The PDK used here is IHP SG13G2 with a modified .lib file: the timing, capacitance and power values were changed, while the .lef, .gds and wire RC files are unchanged. All results below are for the modified .lib, and differ from what the original PDK gives.

<file path="src/rtl/shift_sequencer.sv">
// Shift-instruction sequencer: decodes a shift operation, optionally waits for a
// memory operand, then steps the shifter through load, shift and write-back.
module shift_sequencer #(
   parameter int MEM_TIMEOUT = 15
) (
   input  logic       clk,
   input  logic       reset,
   input  logic       start,
   input  logic [2:0] Shift_Op,
   input  logic       mem_ready,
   output logic [1:0] Shift_Amt,
   output logic       Shift_Src,
   output logic [2:0] Shift_Ctrl,
   output logic       mem_read,
   output logic       Reg_Wr,
   output logic       busy,
   output logic       done,
   output logic       illegal,
   output logic       timeout
);

   typedef enum logic [2:0] {IDLE, MEM_WAIT, LOAD, SHIFT, WRITE} state_t;
   typedef enum logic [2:0] {
      OP_SLL  = 3'b000, OP_SRL  = 3'b001, OP_SRA  = 3'b010, OP_SLLV = 3'b011,
      OP_SRAV = 3'b100, OP_SLLM = 3'b101, OP_BAD6 = 3'b110, OP_BAD7 = 3'b111
   } op_t;

   localparam logic [3:0] WAIT_LIMIT = 4'(MEM_TIMEOUT);

   state_t     state, state_next;
   op_t        op_q, op_next, op_in;
   logic [3:0] wait_cnt, cnt_next, cnt_inc;
   logic       illegal_q, illegal_next, timeout_q, timeout_next;
   logic [1:0] dec_amt;
   logic       dec_src;
   logic [2:0] dec_cmd;

   assign op_in   = op_t'(Shift_Op);
   assign cnt_inc = wait_cnt + 4'd1;

   // NOTE: non-blocking assignments so every register samples pre-edge values.
   always_ff @(posedge clk) begin
      if (reset) begin
         state     <= IDLE;
         op_q      <= OP_SLL;
         wait_cnt  <= '0;
         illegal_q <= 1'b0;
         timeout_q <= 1'b0;
      end else begin
         state     <= state_next;
         op_q      <= op_next;
         wait_cnt  <= cnt_next;
         illegal_q <= illegal_next;
         timeout_q <= timeout_next;
      end
   end

   // NOTE: every comb output gets a default first, so no path infers a latch.
   always_comb begin
      state_next   = state;
      op_next      = op_q;
      cnt_next     = wait_cnt;
      illegal_next = 1'b0;
      timeout_next = 1'b0;
      case (state)
         IDLE: begin
            if (start) begin
               if (op_in == OP_BAD6 || op_in == OP_BAD7) begin
                  illegal_next = 1'b1;
               end else begin
                  op_next    = op_in;
                  cnt_next   = '0;
                  state_next = (op_in == OP_SLLM) ? MEM_WAIT : LOAD;
               end
            end
         end
         MEM_WAIT: begin
            // A late mem_ready on the final wait cycle still wins over timeout.
            if (mem_ready) begin
               state_next = LOAD;
               cnt_next   = '0;
            end else if (cnt_inc == WAIT_LIMIT) begin
               state_next   = IDLE;
               cnt_next     = '0;
               timeout_next = 1'b1;
            end else begin
               cnt_next = cnt_inc;
            end
         end
         LOAD:    state_next = SHIFT;
         SHIFT:   state_next = WRITE;
         WRITE:   state_next = IDLE;
         default: state_next = IDLE;
      endcase
   end

   always_comb begin
      dec_amt = 2'b01;
      dec_src = 1'b0;
      dec_cmd = 3'b010;
      case (op_q)
         OP_SRL:  dec_cmd = 3'b011;
         OP_SRA:  dec_cmd = 3'b100;
         OP_SLLV: begin dec_amt = 2'b00; dec_src = 1'b1; end
         OP_SRAV: begin dec_amt = 2'b00; dec_src = 1'b1; dec_cmd = 3'b100; end
         OP_SLLM: dec_amt = 2'b10;
         default: ;
      endcase
   end

   always_comb begin
      Shift_Amt  = 2'b00;
      Shift_Src  = 1'b0;
      Shift_Ctrl = 3'b000;
      mem_read   = 1'b0;
      Reg_Wr     = 1'b0;
      done       = 1'b0;
      busy       = (state != IDLE);
      illegal    = illegal_q;
      timeout    = timeout_q;
      case (state)
         MEM_WAIT: begin
            mem_read  = 1'b1;
            Shift_Amt = 2'b10;
         end
         LOAD: begin
            Shift_Amt  = dec_amt;
            Shift_Src  = dec_src;
            Shift_Ctrl = 3'b001;
         end
         SHIFT: begin
            Shift_Amt  = dec_amt;
            Shift_Src  = dec_src;
            Shift_Ctrl = dec_cmd;
         end
         WRITE: begin
            Shift_Amt = dec_amt;
            Shift_Src = dec_src;
            Reg_Wr    = 1'b1;
            done      = 1'b1;
         end
         default: ;
      endcase
   end

endmodule

</file>
<file path="config.mk">
export PLATFORM = ihp-sg13g2
export DESIGN_NAME = shift_sequencer
export DESIGN_NICKNAME = d
export VERILOG_FILES = /design/src/rtl/shift_sequencer.sv
export SDC_FILE = /design/constraint.sdc
export NUM_CORES = 1
export LEC_CHECK = 0
export BUFFER_PORTS_ARGS = -buffer_cell sg13g2_buf_2
export CAP_MARGIN = 20
export CORE_AREA = 25 25 88 91
export CTS_BUF_LIST = sg13g2_buf_4 sg13g2_buf_8
export DETAILED_ROUTE_END_ITERATION = 8
export DIE_AREA = 0 0 113 116
export GPL_TIMING_DRIVEN = 1
export LIB_FILES = /design/modified/sg13g2_stdcell_typ_1p20V_25C.lib
export PLACE_DENSITY = 0.54
export SYNTH_ARGS = -nofsm -noshare
export SYNTH_HDL_FRONTEND = slang
export SYNTH_SLANG_ARGS = --single-unit
</file>
<file path="constraint.sdc">
create_clock -name clk -period 1 [get_ports clk]
set_input_delay 0.05 -clock clk [delete_from_list [all_inputs] [get_ports clk]]
set_output_delay 0.05 -clock clk [all_outputs]
set_load 0.05 [all_outputs]
</file>
<file path="ihp-sg13g2_excerpts/config.mk">
# Some lines of ihp-sg13g2/config.mk
# The design's config.mk overrides what is set with ?=.
export DONT_USE_CELLS += \
sg13g2_lgcp_1 \
sg13g2_sighold \
sg13g2_slgcp_1 \
sg13g2_dfrbp_2
export IO_PLACER_V ?= Metal2
export IO_PLACER_H ?= Metal3
export CORE_MARGIN ?= 17.5
export PLACE_DENSITY ?= 0.65
export MIN_ROUTING_LAYER    ?= Metal2
export MAX_ROUTING_LAYER    ?= Metal5
</file>
<file path="ihp-sg13g2_excerpts/tech.lef">
# Some lines of ihp-sg13g2/lef/sg13g2_tech.lef
LAYER Metal1
  TYPE ROUTING ;
  DIRECTION HORIZONTAL ;
  PITCH 0.42 ;
  WIDTH 0.16 ;
END Metal1
LAYER Metal2
  TYPE ROUTING ;
  DIRECTION VERTICAL ;
  PITCH 0.48 ;
  WIDTH 0.20 ;
END Metal2
LAYER Metal3
  TYPE ROUTING ;
  DIRECTION HORIZONTAL ;
  PITCH 0.42 ;
  WIDTH 0.20 ;
END Metal3
LAYER Metal4
  TYPE ROUTING ;
  DIRECTION VERTICAL ;
  PITCH 0.48 ;
  WIDTH 0.20 ;
END Metal4
LAYER Metal5
  TYPE ROUTING ;
  DIRECTION HORIZONTAL ;
  PITCH 0.42 ;
  WIDTH 0.20 ;
END Metal5
# Some lines of ihp-sg13g2/lef/sg13g2_stdcell.lef
SITE CoreSite
  CLASS CORE ;
  SIZE 0.48 BY 3.78 ;
END CoreSite
</file>
<file path="ihp-sg13g2_excerpts/setRC.tcl">
# Some lines of ihp-sg13g2/setRC.tcl
# Resistance in kohm and capacitance in pF, per um of wire. Final timing uses extracted values instead.
set_layer_rc -layer Metal2 -resistance 2.53519E-03 -capacitance 1.69121E-04
set_layer_rc -layer Metal3 -resistance 1.54329E-03 -capacitance 1.82832E-04
set_layer_rc -layer Metal4 -resistance 6.31424E-04 -capacitance 1.66454E-04
set_layer_rc -layer Metal5 -resistance 6.84051E-04 -capacitance 8.57431E-05
set_wire_rc -signal -resistance 2.07259E-03 -capacitance 1.73072E-04
set_wire_rc -clock -resistance 2.48603E-03 -capacitance 1.44812E-04
</file>
<file path="ihp-sg13g2_excerpts/modified/cells.lib">
/* modified .lib (not the original values) */
/* An excerpt, not the whole library; the values are the modified ones that the flow read. Cells:
   for some kinds of gate, the type with the most instances after synthesis of the first run. Some
   cells of the worst setup path after synthesis of the first run are included. Some of that path's
   arcs have their delay table, with only the index points near the path's slews and loads. The
   other tables are samples, cut to their first index points. Other cells, attributes and tables are
   omitted. */
/* /design/modified/sg13g2_stdcell_typ_1p20V_25C.lib (modified) */
library (sg13g2_stdcell_typ_1p20V_25C) {
  delay_model : table_lookup;
  capacitive_load_unit (1,pf);
  leakage_power_unit : "1pW";
  time_unit : "1ns";
  voltage_unit : "1V";
  nom_voltage : 1.2;
  power_lut_template (POWER_7x7ds1) {
    variable_1 : input_transition_time;
    variable_2 : total_output_net_capacitance;
  }
  lu_table_template (TIMING_DELAY_7x7ds1) {
    variable_1 : input_net_transition;
    variable_2 : total_output_net_capacitance;
  }
  power_lut_template (passive_POWER_7x1ds1) {
    variable_1 : input_transition_time;
  }
  cell (sg13g2_a21oi_1) {
    area : 9.072;
    cell_leakage_power : 107.608;
    pin (Y) {
      direction : "output";
      function : "!((A1*A2)+B1)";
      timing () {
        related_pin : "A1";
        timing_sense : negative_unate;
        timing_type : combinational;
        cell_rise (TIMING_DELAY_7x7ds1) {
          index_1 ("0.0186, 0.0966");
          index_2 ("0.001, 0.0234");
          values ( \
            "0.0304916, 0.116157", \
            "0.0472211, 0.137255" \
          );
        }
      }
    }
    pin (A1) {
      direction : "input";
      capacitance : 0.00358656;
    }
    pin (A2) {
      direction : "input";
      capacitance : 0.00362889;
    }
    pin (B1) {
      direction : "input";
      capacitance : 0.00342517;
    }
  }
  cell (sg13g2_and2_1) {
    area : 9.072;
    cell_leakage_power : 83.9421;
    pin (X) {
      direction : "output";
      function : "(A*B)";
      timing () {
        related_pin : "B";
        timing_sense : positive_unate;
        timing_type : combinational;
        cell_rise (TIMING_DELAY_7x7ds1) {
          index_1 ("0.0186, 0.0966, 0.174");
          index_2 ("0.039, 0.0648, 0.108");
          values ( \
            "0.159468, 0.221774, 0.325861", \
            "0.187102, 0.249433, 0.353654", \
            "0.206532, 0.268977, 0.373046" \
          );
        }
      }
    }
    pin (A) {
      direction : "input";
      capacitance : 0.00335618;
    }
    pin (B) {
      direction : "input";
      capacitance : 0.00334768;
    }
  }
  cell (sg13g2_buf_16) {
    area : 45.36;
    cell_leakage_power : 1122.17;
    pin (X) {
      direction : "output";
      function : "A";
      timing () {
        related_pin : "A";
        timing_sense : positive_unate;
        timing_type : combinational;
        cell_fall (TIMING_DELAY_7x7ds1) {
          index_1 ("0.0186, 0.0966");
          index_2 ("0.001, 0.3744");
          values ( \
            "0.0422923, 0.0868052", \
            "0.0671052, 0.112485" \
          );
        }
      }
    }
    pin (A) {
      direction : "input";
      capacitance : 0.0208009;
    }
  }
  cell (sg13g2_dfrbpq_1) {
    area : 48.9888;
    cell_leakage_power : 347.151;
    pin (Q) {
      direction : "output";
      function : "IQ";
      timing () {
        related_pin : "CLK";
        timing_sense : non_unate;
        timing_type : rising_edge;
        cell_fall (TIMING_DELAY_7x7ds1) {
          index_1 ("0.0186, 0.0966");
          index_2 ("0.001, 0.0234, 0.039");
          values ( \
            "0.138857, 0.188206, 0.219358", \
            "0.172705, 0.222168, 0.253443" \
          );
        }
      }
    }
    pin (CLK) {
      direction : "input";
      capacitance : 0.00279738;
      internal_power () {
        rise_power (passive_POWER_7x1ds1) {
          index_1 ("0.0186, 0.0966");
          values ( \
            "0.00894791, 0.00863501" \
          );
        }
      }
    }
    pin (D) {
      direction : "input";
      capacitance : 0.00143382;
    }
    pin (RESET_B) {
      direction : "input";
      capacitance : 0.00513753;
    }
    ff (IQ,IQN) {
      clear : "RESET_B'";
      clocked_on : "CLK";
      next_state : "D";
    }
  }
  cell (sg13g2_inv_1) {
    area : 5.4432;
    cell_leakage_power : 37.1719;
    pin (Y) {
      direction : "output";
      function : "!(A)";
      timing () {
        related_pin : "A";
        timing_sense : negative_unate;
        timing_type : combinational;
        cell_rise (TIMING_DELAY_7x7ds1) {
          index_1 ("0.0186, 0.0966");
          index_2 ("0.001, 0.0234, 0.039");
          values ( \
            "0.0156292, 0.0645216, 0.0973841", \
            "0.0302734, 0.096808, 0.13098" \
          );
        }
      }
    }
    pin (A) {
      direction : "input";
      capacitance : 0.00395708;
    }
  }
  cell (sg13g2_mux2_1) {
    area : 18.144;
    cell_leakage_power : 199.535;
    pin (X) {
      direction : "output";
      function : "(!S*A0)+(S*A1)";
      timing () {
        related_pin : "A0";
        timing_sense : positive_unate;
        timing_type : combinational;
        cell_rise (TIMING_DELAY_7x7ds1) {
          index_1 ("0.0186, 0.0966, 0.174");
          index_2 ("0.001, 0.0234");
          values ( \
            "0.0521009, 0.0986729", \
            "0.0755211, 0.122313", \
            "0.0914583, 0.138839" \
          );
        }
      }
    }
    pin (A0) {
      direction : "input";
      capacitance : 0.00400399;
    }
    pin (A1) {
      direction : "input";
      capacitance : 0.00415384;
    }
    pin (S) {
      direction : "input";
      capacitance : 0.00727245;
    }
  }
  cell (sg13g2_nand2_1) {
    area : 7.2576;
    cell_leakage_power : 37.373;
    pin (Y) {
      direction : "output";
      function : "!(A*B)";
      timing () {
        related_pin : "A";
        timing_sense : negative_unate;
        timing_type : combinational;
        cell_rise (TIMING_DELAY_7x7ds1) {
          index_1 ("0.0186, 0.0966, 0.174");
          index_2 ("0.001, 0.0234");
          values ( \
            "0.0165841, 0.063408", \
            "0.0319051, 0.0945445", \
            "0.0395509, 0.119215" \
          );
        }
      }
      internal_power () {
        related_pin : "B";
        rise_power (POWER_7x7ds1) {
          index_1 ("0.0186, 0.0966, 0.174");
          index_2 ("0.001, 0.0234, 0.039");
          values ( \
            "0.00130434, 0.001403, 0.00138649", \
            "0.00120234, 0.00131197, 0.00131545", \
            "0.00128013, 0.00127074, 0.00129555" \
          );
        }
      }
    }
    pin (A) {
      direction : "input";
      capacitance : 0.00415574;
    }
    pin (B) {
      direction : "input";
      capacitance : 0.00428849;
    }
  }
  cell (sg13g2_nor2_1) {
    area : 7.2576;
    cell_leakage_power : 41.4618;
    pin (Y) {
      direction : "output";
      function : "!(A+B)";
      timing () {
        related_pin : "A";
        timing_sense : negative_unate;
        timing_type : combinational;
        cell_fall (TIMING_DELAY_7x7ds1) {
          index_1 ("0.174, 0.3294");
          index_2 ("0.001, 0.0234");
          values ( \
            "0.0552057, 0.131675", \
            "0.0719534, 0.176001" \
          );
        }
      }
      timing () {
        related_pin : "B";
        timing_sense : negative_unate;
        timing_type : combinational;
        cell_rise (TIMING_DELAY_7x7ds1) {
          index_1 ("0.0186, 0.0966");
          index_2 ("0.001, 0.0234, 0.039");
          values ( \
            "0.0294183, 0.139344, 0.214121", \
            "0.0484042, 0.168646, 0.243506" \
          );
        }
      }
      internal_power () {
        related_pin : "B";
        rise_power (POWER_7x7ds1) {
          index_1 ("0.0186, 0.0966, 0.174");
          index_2 ("0.001, 0.0234");
          values ( \
            "0.00161027, 0.00191146", \
            "0.00155014, 0.00172886", \
            "0.00166122, 0.00171292" \
          );
        }
      }
    }
    pin (A) {
      direction : "input";
      capacitance : 0.00392248;
    }
    pin (B) {
      direction : "input";
      capacitance : 0.00376559;
    }
  }
  cell (sg13g2_nor3_1) {
    area : 9.072;
    pin (Y) {
      direction : "output";
      function : "!(A+B+C)";
      timing () {
        related_pin : "A";
        timing_sense : negative_unate;
        timing_type : combinational;
        cell_rise (TIMING_DELAY_7x7ds1) {
          index_1 ("0.0186, 0.0966");
          index_2 ("0.039, 0.0648");
          values ( \
            "0.342078, 0.529149", \
            "0.36516, 0.552887" \
          );
        }
      }
    }
    pin (A) {
      direction : "input";
      capacitance : 0.00388416;
    }
    pin (B) {
      direction : "input";
      capacitance : 0.00389872;
    }
    pin (C) {
      direction : "input";
      capacitance : 0.0037394;
    }
  }
  cell (sg13g2_o21ai_1) {
    area : 9.072;
    cell_leakage_power : 101.312;
    pin (Y) {
      direction : "output";
      function : "!((A1+A2)*B1)";
      timing () {
        related_pin : "A1";
        timing_sense : negative_unate;
        timing_type : combinational;
        cell_rise (TIMING_DELAY_7x7ds1) {
          index_1 ("0.0186, 0.0966, 0.174");
          index_2 ("0.001, 0.0234");
          values ( \
            "0.0675099, 0.225863", \
            "0.0963018, 0.258592", \
            "0.115023, 0.286603" \
          );
        }
      }
    }
    pin (A1) {
      direction : "input";
      capacitance : 0.00455159;
    }
    pin (A2) {
      direction : "input";
      capacitance : 0.00450981;
    }
    pin (B1) {
      direction : "input";
      capacitance : 0.004333;
    }
  }
  cell (sg13g2_or2_2) {
    area : 10.8864;
    cell_leakage_power : 87.4219;
    pin (X) {
      direction : "output";
      function : "(A+B)";
      timing () {
        related_pin : "A";
        timing_sense : positive_unate;
        timing_type : combinational;
        cell_rise (TIMING_DELAY_7x7ds1) {
          index_1 ("0.0186, 0.0966");
          index_2 ("0.001, 0.0468, 0.078");
          values ( \
            "0.0386149, 0.0801485, 0.105468", \
            "0.0627108, 0.10469, 0.129999" \
          );
        }
      }
    }
    pin (A) {
      direction : "input";
      capacitance : 0.00289819;
    }
    pin (B) {
      direction : "input";
      capacitance : 0.00269468;
    }
  }
  cell (sg13g2_tiehi) {
    area : 7.2576;
    cell_leakage_power : 27.8717;
    pin (L_HI) {
      direction : "output";
      function : "1";
    }
  }
  cell (sg13g2_xnor2_1) {
    area : 14.5152;
    cell_leakage_power : 97.3835;
    pin (Y) {
      direction : "output";
      function : "!(A^B)";
      timing () {
        related_pin : "A";
        timing_sense : non_unate;
        timing_type : combinational;
        cell_rise (TIMING_DELAY_7x7ds1) {
          index_1 ("0.0186, 0.0966");
          index_2 ("0.001, 0.0234, 0.039");
          values ( \
            "0.0397092, 0.136083, 0.201733", \
            "0.0598146, 0.159566, 0.225482" \
          );
        }
      }
    }
    pin (A) {
      direction : "input";
      capacitance : 0.00590288;
    }
    pin (B) {
      direction : "input";
      capacitance : 0.00534273;
    }
  }
}
</file>
(results with the modified .lib)
# Cells and area after synthesis of the first run, for the excerpt's cell types
# synth_cells_by_type
lib_cell,count,total_area_um2
dfrbpq_1,12,587.9
nor2_1,11,79.8
nand2_1,9,65.3
nor3_1,7,63.5
inv_1,7,38.1
mux2_1,3,54.4
a21oi_1,3,27.2
and2_1,3,27.2
o21ai_1,3,27.2
xnor2_1,2,29.0
buf_16,1,45.4
or2_2,1,10.9
tiehi,1,7.3
types not in the excerpt (14),27,292.1
all cells,90,1355.4

# Cell delays on the worst setup path before layout of the first run
# No wires, ideal clock.
# synth_path_start
path_type,register to output
launch_clk_at_ns,0.0000
# synth_path_arcs
lib_cell,arc,edge_in_out,in_slew_ns,fanout,load_pF,arc_delay_ns
dfrbpq_1,CLK->Q,rise->fall,0.0000,1,0.0204,0.1736
buf_16,A->X,fall->fall,0.0632,10,0.0401,0.0612
nor2_1,B->Y,fall->rise,0.0167,3,0.0106,0.0759
and2_1,B->X,rise->rise,0.0907,3,0.0567,0.2278
nor2_1,A->Y,rise->fall,0.2077,3,0.0123,0.1005
nor3_1,A->Y,fall->rise,0.0698,1,0.0500,0.4372
# synth_path_end
arrival_time_ns,1.0761
required_time_ns,0.9500
slack_ns,-0.1261

(results with the modified .lib)
==> results of run 1 <==
## through the flow
stage	TNS (ns)	hold slack (ns)	power, mW
4_1_cts	0	0.0461	1.07
3_5_place_dp	0	0.166	0.890
6_report	0	0.0472	1.06
2_1_floorplan	-0.000375	0.126	0.833
3_3_place_gp	0	0.166	0.890
5_1_grt	0	0.0470	1.11
## repair_timing
item | 4_1_cts | 5_1_grt
hold buffers | 0 | 0
gates resized for setup | 0 | 1
setup buffers | 0 | 0
setup endpoints to repair | 0 | 1
## cell usage after synthesis, drive strengths merged
cell / number / share of area [%]
dfrbpq: 12 / 43
nor2: 11 / 5.9
nand2: 9 / 4.8
nor3: 8 / 5.9
inv: 7 / 2.8
nor2b: 6 / 4.0
nand4: 4 / 3.2
a21oi: 3 / 2.0
and2: 3 / 2.0
buf: 3 / 4.6
mux2: 3 / 4.0
nand2b: 3 / 2.0
o21ai: 3 / 2.0
a221oi: 2 / 2.1
nand3: 2 / 1.3
or2: 2 / 1.5
xnor2: 2 / 2.1
xor2: 2 / 2.1
a21o: 1 / 0.94
and3: 1 / 0.94
nand3b: 1 / 0.94
nor4: 1 / 0.80
tiehi: 1 / 0.54
## power by group through the flow
stage	clock (mW)	sequential [mW]	combinational, mW
floorplan	0	0.599	0.234
global placement	0	0.606	0.285
detailed placement	0	0.606	0.284
CTS	0.184	0.601	0.285
global route	0.196	0.607	0.311
finish	0.177	0.603	0.284
## cell families after synthesis
kind of cell	after synthesis	synth area share, %
simple gates	51	33.3
flops	12	43.4
buf+inv	10	7.36
compound gates	9	7.10
xor+xnor	4	4.28
mux	3	4.02
other cells	1	0.535
## layer usage
layer / part of all wire, % / routed length, um
Metal2: 54 / 1380
Metal3: 45 / 1160
Metal4: 0.86 / 22
Metal5: 0 / 0
## worst max path at each step
stage	startpoint	end	slack [ns]	cells after the start
6_report	state[1]	Shift_Ctrl[2]	0.12	4
3_5_place_dp	state[1]	op_q[1]	0.15	4
3_3_place_gp	state[1]	op_q[0]	0.14	4
4_1_cts	state[1]	Shift_Ctrl[2]	0.05	4
2_1_floorplan	state[0]	Shift_Amt[0]	-0.0004	5
5_1_grt	state[1]	Shift_Amt[1]	0.04	4
## worst reg2reg max path, stage by stage, from the launching register on
cell      delay (ns)
dfrbpq_1        0.24
nor3_2          0.15
nand3_1         0.19
mux2_1          0.12
nor2b_1         0.07
## state kept, by name, summed over array words and instances (netlist names)
signal	flops
wait_cnt	4
state	3
timeout	1
op_q	3
illegal	1
## final cells by class
class | count | area, um2 | share of cell area, %
clock buffers | 3 | 43.5 | 2.70
inverters | 7 | 38.1 | 2.36
multi-input cells | 67 | 673 | 41.7
flip-flops and latches | 12 | 588 | 36.4
tie cells | 12 | 87.1 | 5.39
repair buffers | 21 | 185 | 11.5
==> results.sh, run 1 <==
export IMPL_status="complete, no violations"
export IMPL_clock_tree_root_cell="buf_4"
export IMPL_dp_cells=119
export IMPL_area_delta_synth_final_pct=19.1
export IMPL_hp_class="input pin to flip-flop"
export IMPL_drive_gt1_share_pct=22.1
export IMPL_htree_levels=1
export IMPL_reg2reg_slack_ns=0.13
export IMPL_grt_overflow_total=0
export IMPL_critPathCaptureType="output pin"
export IMPL_power_density_mw_per_mm2=658
export IMPL_io_pins=19
export IMPL_ys_seq_elements=12
export IMPL_critPathKind="flip-flop to output pin"
export IMPL_grt_pass1_wl_um=3900
export IMPL_hold_end="state[2]"
export IMPL_postRouteAntennaNets=0
export IMPL_place_hpwl_um=2160
export IMPL_drv_fanout=0
export IMPL_rr_worst_depth=4
export IMPL_nets=131
export IMPL_internal_power_mw=0.714
export IMPL_avgSynthCellArea_um2=15.1
export IMPL_cpLargestDelayFamily="simple AND/OR/NAND/NOR gates"
export IMPL_portBuffers=18
export IMPL_vias_per_cell=5.46
export IMPL_grt_max_degree=9
export IMPL_synth_area_mm2=0.00136
export IMPL_clock_fmax_mhz=1130
export IMPL_crit_chain="nor2b_2 -> nand2_1 -> nor3_1 -> buf_2"
export IMPL_tap_cells=0
export IMPL_grtUsagemetal3_pct=4.42
export IMPL_critPathMaxFanout=7
export IMPL_rsz0062_at_grt="false"
export IMPL_insertion_delay_ns=0.11
export IMPL_via_count=666
export IMPL_grt_use_metal4_pct=0
export IMPL_cts_tree="done"
export IMPL_dieArea_mm2=0.0131
export IMPL_wl_um=2560
export IMPL_dp_slack_ns=0.152
export IMPL_instances_no_fill=122
export IMPL_drc=0
export IMPL_switching_share_pct=32.9
export IMPL_nFillCells=252
export IMPL_p_leak_nw=78.8
export IMPL_diodes=0
export IMPL_peakVddDrop_v=0.00336
export IMPL_globalRoutemetal2Util_pct=6.54
export IMPL_max_cap_violations=0
export IMPL_slowest_delay_ns=0.26
export IMPL_drt_initial_drc_count=13
export IMPL_mostFrequentLayoutCells="buf_2 (18), dfrbpq_1 (12), tiehi (12), nor2_1 (9), nand2_1 (9)"
export IMPL_placed_area_mm2=0.00157
export IMPL_grt_busiest_layer="Metal2"
export IMPL_wl_per_cell_um=21.0
export IMPL_switchingPower_mw=0.349
export IMPL_reg2reg_to="op_q[2]"
export IMPL_grt_pass1_vias=651
export IMPL_dieWidth_um=113
export IMPL_worst_ep_required_time_ns=0.95
export IMPL_yosysSeqAreaShare_pct=43.4
export IMPL_ys_types=27
export IMPL_grt_usage_pct=2.69
export IMPL_start_util_pct=33.8
export IMPL_slowest_stage="dfrbpq_1"
export IMPL_slew_violations=0
export IMPL_numCtsBuffers=3
export IMPL_stdcell_area_mm2=0.00161
export IMPL_combPwrFrac_pct=26.7
export IMPL_firstDrtPassIters=4
export IMPL_fin_util_pct=40.3
export IMPL_hold_start="reset"
export IMPL_rows=17
export IMPL_coreArea_mm2=0.00401
export IMPL_layout_commonest_cell="buf_2"
export IMPL_cts_sinks=12
export IMPL_cp_arrival_ns=0.83
export IMPL_worstPathBufferInverterCount=1
export IMPL_setup_viol=0
export IMPL_hold_violations=0
export IMPL_die_h_um=116
export IMPL_period_minus_slack_ns=0.884
export IMPL_gp_congestion=0.494
export IMPL_syn_instance_count=90
export IMPL_antenna_found_initial=0
export IMPL_clkTransAtPathRegs_ns=0.03
export IMPL_whs_path_depth=2
export IMPL_reg2reg_from="state[1]"
export IMPL_finalCritPeriodShare_pct=88.4
export IMPL_start_kind="flip-flop"
export IMPL_cts_buffer_depth=2
export IMPL_slew_headroom_pct=92.7
export IMPL_worstMarginPinSlew_ns=0.184
export IMPL_yosysWarningCount=1
export IMPL_fin_ws_ns=0.116
export IMPL_skew_ns=0.00179
export IMPL_clkPwrFrac_pct=16.6
export IMPL_sequentialPowerShare_pct=56.7
Power figures use the tool's default switching activity.
==> run 2: changes to the inputs <==
SETUP_SLACK_MARGIN = 0.5   (was not set)
(results with the modified .lib)
==> run 2 against run 1 <==
  * Clock skew rose by 0.0017 ns
  * Via count rose by 15%
  * First-iteration DRC count rose to 5.8 times the previous value
  * Critical endpoint is now Shift_Amt[0]
==> results.sh, run 2 (synthesis results as in run 1) <==
export IMPL_dieWidth_um=113
export IMPL_slowest_delay_ns=0.17
export IMPL_drv_fanout=0
export IMPL_wl_per_cell_um=20.8
export IMPL_via_count=768
export IMPL_layout_commonest_cell="buf_2"
export IMPL_cts_tree="done"
export IMPL_critPathCaptureType="output pin"
export IMPL_skew_ns=0.00350
export IMPL_cts_buffer_depth=2
export IMPL_placed_area_mm2=0.00161
export IMPL_cts_sinks=12
export IMPL_diodes=0
export IMPL_multi_input_area_um2=748
export IMPL_worstMarginPinSlew_ns=0.139
export IMPL_crit_top_cell="nor2_2"
export IMPL_vias_per_cell=4.99
export IMPL_antenna_found_initial=0
export IMPL_slowest_stage="dfrbpq_2"
export IMPL_nFillCells=223
export IMPL_start_util_pct=33.8
export IMPL_die_h_um=116
export IMPL_grt_use_metal4_pct=0
export IMPL_grt_usage_pct=3.20
export IMPL_largest_register_ffs=4
export IMPL_io_pins=19
export IMPL_insertion_delay_ns=0.11
export IMPL_stdcell_area_mm2=0.00213
export IMPL_finalCritPeriodShare_pct=79.1
export IMPL_area_delta_synth_final_pct=57.0
export IMPL_regArea_um2=601
export IMPL_clkTransAtPathRegs_ns=0.03
export IMPL_clock_tree_root_cell="buf_4"
export IMPL_htree_levels=1
export IMPL_ctsHoldBuffers=0
export IMPL_gp_congestion=0.506
export IMPL_crit_chain="buf_8 -> nor2_2 -> and2_2 -> nor2_2 -> buf_1 -> nor3_2 -> buf_4"
export IMPL_critPathKind="flip-flop to output pin"
export IMPL_firstDrtPassIters=3
export IMPL_p_total_mw=1.23
export IMPL_postRouteAntennaNets=0
export IMPL_hold_violations=0
export IMPL_grtUsagemetal3_pct=4.98
export IMPL_place_hpwl_um=2160
export IMPL_worstPathBufferInverterCount=3
export IMPL_rows=17
export IMPL_largest_register="wait_cnt"
export IMPL_grt_pass1_vias=753
export IMPL_max_cap_violations=0
export IMPL_top_regs="wait_cnt: 4 flops, op_q: 3 flops, state: 3 flops"
export IMPL_holdWs_ns=0.0572
export IMPL_grt_overflow_total=0
export IMPL_status="complete, no violations"
export IMPL_rsz0062_at_grt="true"
export IMPL_cpLargestDelayFamily="simple AND/OR/NAND/NOR gates"
export IMPL_power_density_mw_per_mm2=577
export IMPL_dieArea_mm2=0.0131
export IMPL_slew_headroom_pct=94.5
export IMPL_nets=162
export IMPL_tap_cells=0
export IMPL_portBuffers=18
export IMPL_numCtsBuffers=3
export IMPL_hp_class="input pin to flip-flop"
export IMPL_slew_violations=0
export IMPL_drive_gt1_share_pct=42.9
export IMPL_setup_viol=0
export IMPL_mostFrequentLayoutCells="buf_2 (19), buf_1 (18), tiehi (12), buf_4 (9), buf_8 (9)"
export IMPL_globalRoutemetal2Util_pct=8.12
export IMPL_p_leak_nw=72.3
export IMPL_peakVddDrop_v=0.00785
export IMPL_grt_max_degree=8
export IMPL_coreArea_mm2=0.00401
export IMPL_start_kind="flip-flop"
export IMPL_tns_ns=0
export IMPL_wl_um=3210
export IMPL_period_minus_slack_ns=0.791
export IMPL_critPathMaxFanout=3
export IMPL_grt_busiest_layer="Metal2"
export IMPL_clock_fmax_mhz=1260
export IMPL_grt_pass1_wl_um=4670
export IMPL_cp_arrival_ns=0.74
export IMPL_worst_ep_required_time_ns=0.95
export IMPL_drt_initial_drc_count=76
export IMPL_drc=0
[run 2: changes by cell type in the layout (fill, tap and decap cells not counted), moves of 2 or more]
cell / delta
nand2_1: -2
dfrbpq_2: +7
buf_1: +15
buf_4: +6
nor2_1: -3
nor2_2: +3
nor3_2: +4
nand2_2: +2
buf_8: +9
nor3_1: -4
dfrbpq_1: -7
inv_2: +2
[run 2: area by class of cell]
class / instances / share of cell area (%)
multi-input combinational: 67 / 35.1
timing repair buffer: 52 / 28.3
sequential: 12 / 28.2
tie: 12 / 4.09
clock buffer: 3 / 2.05
inverter: 7 / 1.96
clock inverter: 1 / 0.256
[run 2: layer usage]
metal | routed length [um] | vias to the layer above
Metal3 | 1310 | 16
Metal2 | 1770 | 326
Metal1 | - | 426
Metal4 | 123 | 0
Metal5 | 0 | -
[run 2: worst paths after layout]
kind / slack [ns] / cells after the start / endpoint / start
max: 0.21 / 7 / Shift_Amt[0] / state[0]
max reg2reg: 0.22 / 8 / wait_cnt[3] / state[0]
min reg2reg: 0.30 / 2 / wait_cnt[3] / wait_cnt[3]
min: 0.06 / 2 / op_q[1] / reset
[run 2: repair_timing]
item,in CTS,in global routing
pin swaps,18,9
endpoints found under the setup margin,22,22
setup buffers,21,11
resized for setup,28,10
cloned,0,0
[run 2: where the power goes]
group	internal [mW]	switching, mW
sequential	0.570	0.0315
combinational	0.164	0.280
clock	0.0738	0.108
total	0.808	0.420
[run 2: through the flow]
step	utilization (%)	worst slack, ns	cells
5_1_grt	53.1	0.150	154
2_1_floorplan	-	0.0300	101
6_report	53.1	0.209	154
4_1_cts	49.2	0.193	143
3_3_place_gp	40.1	0.211	118
3_5_place_dp	40.1	0.178	118
==> run 3: changes to the inputs <==
clock period = 0.8 ns   (was 1 ns; I/O delays follow)
(results with the modified .lib)
==> run 3 against run 2 <==
  * Non-clock buffer count decreased by 6
  * Clock skew decreased by 0.00078 ns
  * Flip-flop and latch count unchanged
  * Register-to-register slack got worse by 0.18 ns
  * Via count increased by 1.0%
  * Setup slack got worse by 0.18 ns
  * Final area unchanged
  * Cell count decreased by 3.9%
  * Worst hold slack improved by 0.0047 ns
  * Critical path depth decreased by 2
  * Clock power increased by 28%
  * Sequential share of layout area unchanged
  * Critical endpoint is now Shift_Amt[1]
  * Highest routed layer unchanged
==> results.sh, run 3 (synthesis results as in run 1) <==
export IMPL_metal4_length_um=88
export IMPL_period_minus_slack_ns=0.767
export IMPL_area_delta_synth_final_pct=57.0
export IMPL_peakVddDrop_v=0.00771
export IMPL_rr_worst_depth=6
export IMPL_clock_tree_root_cell="buf_4"
export IMPL_setup_viol=0
export IMPL_antenna_found_initial=0
export IMPL_fin_ws_ns=0.0332
export IMPL_p_leak_nw=70.4
export IMPL_htree_levels=1
export IMPL_start_util_pct=33.8
export IMPL_p_total_mw=1.54
export IMPL_cts_sinks=12
export IMPL_via_count=776
export IMPL_nets=156
export IMPL_grt_pass1_wl_um=4540
export IMPL_firstDrtPassIters=4
export IMPL_largest_register_ffs=4
export IMPL_cts_tree="done"
export IMPL_power_density_mw_per_mm2=726
export IMPL_mostFrequentLayoutCells="buf_2 (17), buf_1 (15), tiehi (12), buf_8 (10), nor3_2 (8)"
export IMPL_wl_um=3150
export IMPL_insertion_delay_ns=0.11
export IMPL_sequentialPowerShare_pct=49.0
export IMPL_grt_usage_pct=3.19
export IMPL_critPathMaxFanout=3
export IMPL_layout_commonest_cell="buf_2"
export IMPL_fin_util_pct=53.1
export IMPL_grt_max_degree=8
export IMPL_rsz0062_at_grt="true"
export IMPL_wl_metal2_um=1780
export IMPL_io_pins=19
export IMPL_numCtsBuffers=3
export IMPL_drv_fanout=0
export IMPL_gp_congestion=0.502
export IMPL_cts_buffer_depth=2
export IMPL_switching_share_pct=34.9
export IMPL_reg2reg_to="op_q[0]"
export IMPL_switchingPower_mw=0.538
export IMPL_dieArea_mm2=0.0131
export IMPL_worst_ep_required_time_ns=0.76
export IMPL_finalCritPeriodShare_pct=95.9
export IMPL_slew_violations=0
export IMPL_diodes=0
export IMPL_tap_cells=0
export IMPL_largest_register="wait_cnt"
export IMPL_endpoint="Shift_Amt[1]"
export IMPL_crit_start="state[1]"
export IMPL_dieWidth_um=113
export IMPL_coreArea_mm2=0.00401
export IMPL_clock_fmax_mhz=1300
export IMPL_drc=0
export IMPL_reg2reg_slack_ns=0.04
export IMPL_slew_headroom_pct=95.0
export IMPL_hp_class="input pin to flip-flop"
export IMPL_start_kind="flip-flop"
export IMPL_grt_overflow_total=0
export IMPL_worstMarginPinSlew_ns=0.125
export IMPL_critPathCaptureType="output pin"
export IMPL_grt_pass1_vias=725
export IMPL_portBuffers=18
export IMPL_postRouteAntennaNets=0
export IMPL_place_hpwl_um=2190
export IMPL_rows=17
export IMPL_internal_power_mw=1.01
export IMPL_drive_gt1_share_pct=48.6
export IMPL_max_cap_violations=0
export IMPL_skew_ns=0.00272
export IMPL_wl_metal3_um=1280
export IMPL_wl_per_cell_um=21.3
export IMPL_reg2reg_from="state[0]"
export IMPL_clkTransAtPathRegs_ns=0.03
export IMPL_dp_slack_ns=0.0330
export IMPL_die_h_um=116
export IMPL_cp_arrival_ns=0.73
export IMPL_hold_violations=0
export IMPL_drt_initial_drc_count=47
export IMPL_ctsHoldBuffers=0
export IMPL_critPathKind="flip-flop to output pin"
export IMPL_combPwrFrac_pct=35.9
export IMPL_top_regs="wait_cnt: 4 flops, op_q: 3 flops, state: 3 flops"
export IMPL_clkPwrFrac_pct=15.1
export IMPL_status="complete, no violations"
export IMPL_vias_per_cell=5.24
==> run 3: cell count changes in the layout (fill, tap and decap cells not counted), moves of 2 or more <==
| cell | delta |
|---|---|
| nor3_1 | -3 |
| nor2b_1 | -2 |
| buf_4 | -2 |
| buf_2 | -2 |
| buf_1 | -3 |
| nor2b_2 | +2 |
| nor3_2 | +3 |
| nor2_1 | -2 |
| nor2_2 | +2 |
==> run 3: critical path, cell delays in order (launching register included) <==
cell      delay (ns)
dfrbpq_2        0.19
nor2b_2         0.12
buf_2           0.06
nor2_2          0.03
o21ai_1         0.10
buf_2           0.12
==> run 3: how the worst min path moves through the flow <==
stage,startpoint,endpoint,slack [ns],depth (start not counted)
after floorplan,start,state[1],0.12,2
after global placement,reset,wait_cnt[3],0.17,2
after detailed placement,reset,wait_cnt[3],0.17,2
after CTS,reset,wait_cnt[3],0.05,2
after global routing,reset,wait_cnt[3],0.06,2
final,reset,wait_cnt[3],0.06,2
==> run 3: final cells by class <==
type / instances / area (um2)
clock buffer: 3 / 43.5
clock inverter: 1 / 5.44
fill: 235 / 1880
inverter: 7 / 47.2
multi-input combinational: 67 / 787
sequential: 12 / 601
tie: 12 / 87.1
timing repair buffer: 46 / 557
==> run 3: through the flow <==
step / instances / instance area, um2 / hold slack [ns] / TNS [ns]
4_1_cts: 139 / 1990 / 0.0454 / 0
3_3_place_gp: 122 / 1640 / 0.168 / 0
5_1_grt: 148 / 2130 / 0.0561 / -0.0550
3_5_place_dp: 122 / 1640 / 0.166 / 0
2_1_floorplan: 101 / 1490 / 0.122 / -0.184
6_report: 148 / 2130 / 0.0619 / 0
==> run 3: power by group through the flow <==
stage / Sequential, mW / Clock, mW / Combinational [mW]
floorplan: 0.755 / 0 / 0.311
global placement: 0.765 / 0 / 0.381
detailed placement: 0.765 / 0 / 0.381
CTS: 0.752 / 0.243 / 0.491
global route: 0.760 / 0.267 / 0.599
finish: 0.757 / 0.233 / 0.555
==> run 3: layer usage <==
metal   GRT usage (%)  share of wire (%)
Metal3           4.96                 41
Metal5              0                  0
Metal4          0.211                2.8
Metal2           7.88                 56
==> run 3: repair_timing <==
action	4_1_cts	5_1_grt
pin swaps	17	15
endpoints found under the setup margin	24	24
setup buffers	13	9
resized for setup	34	13
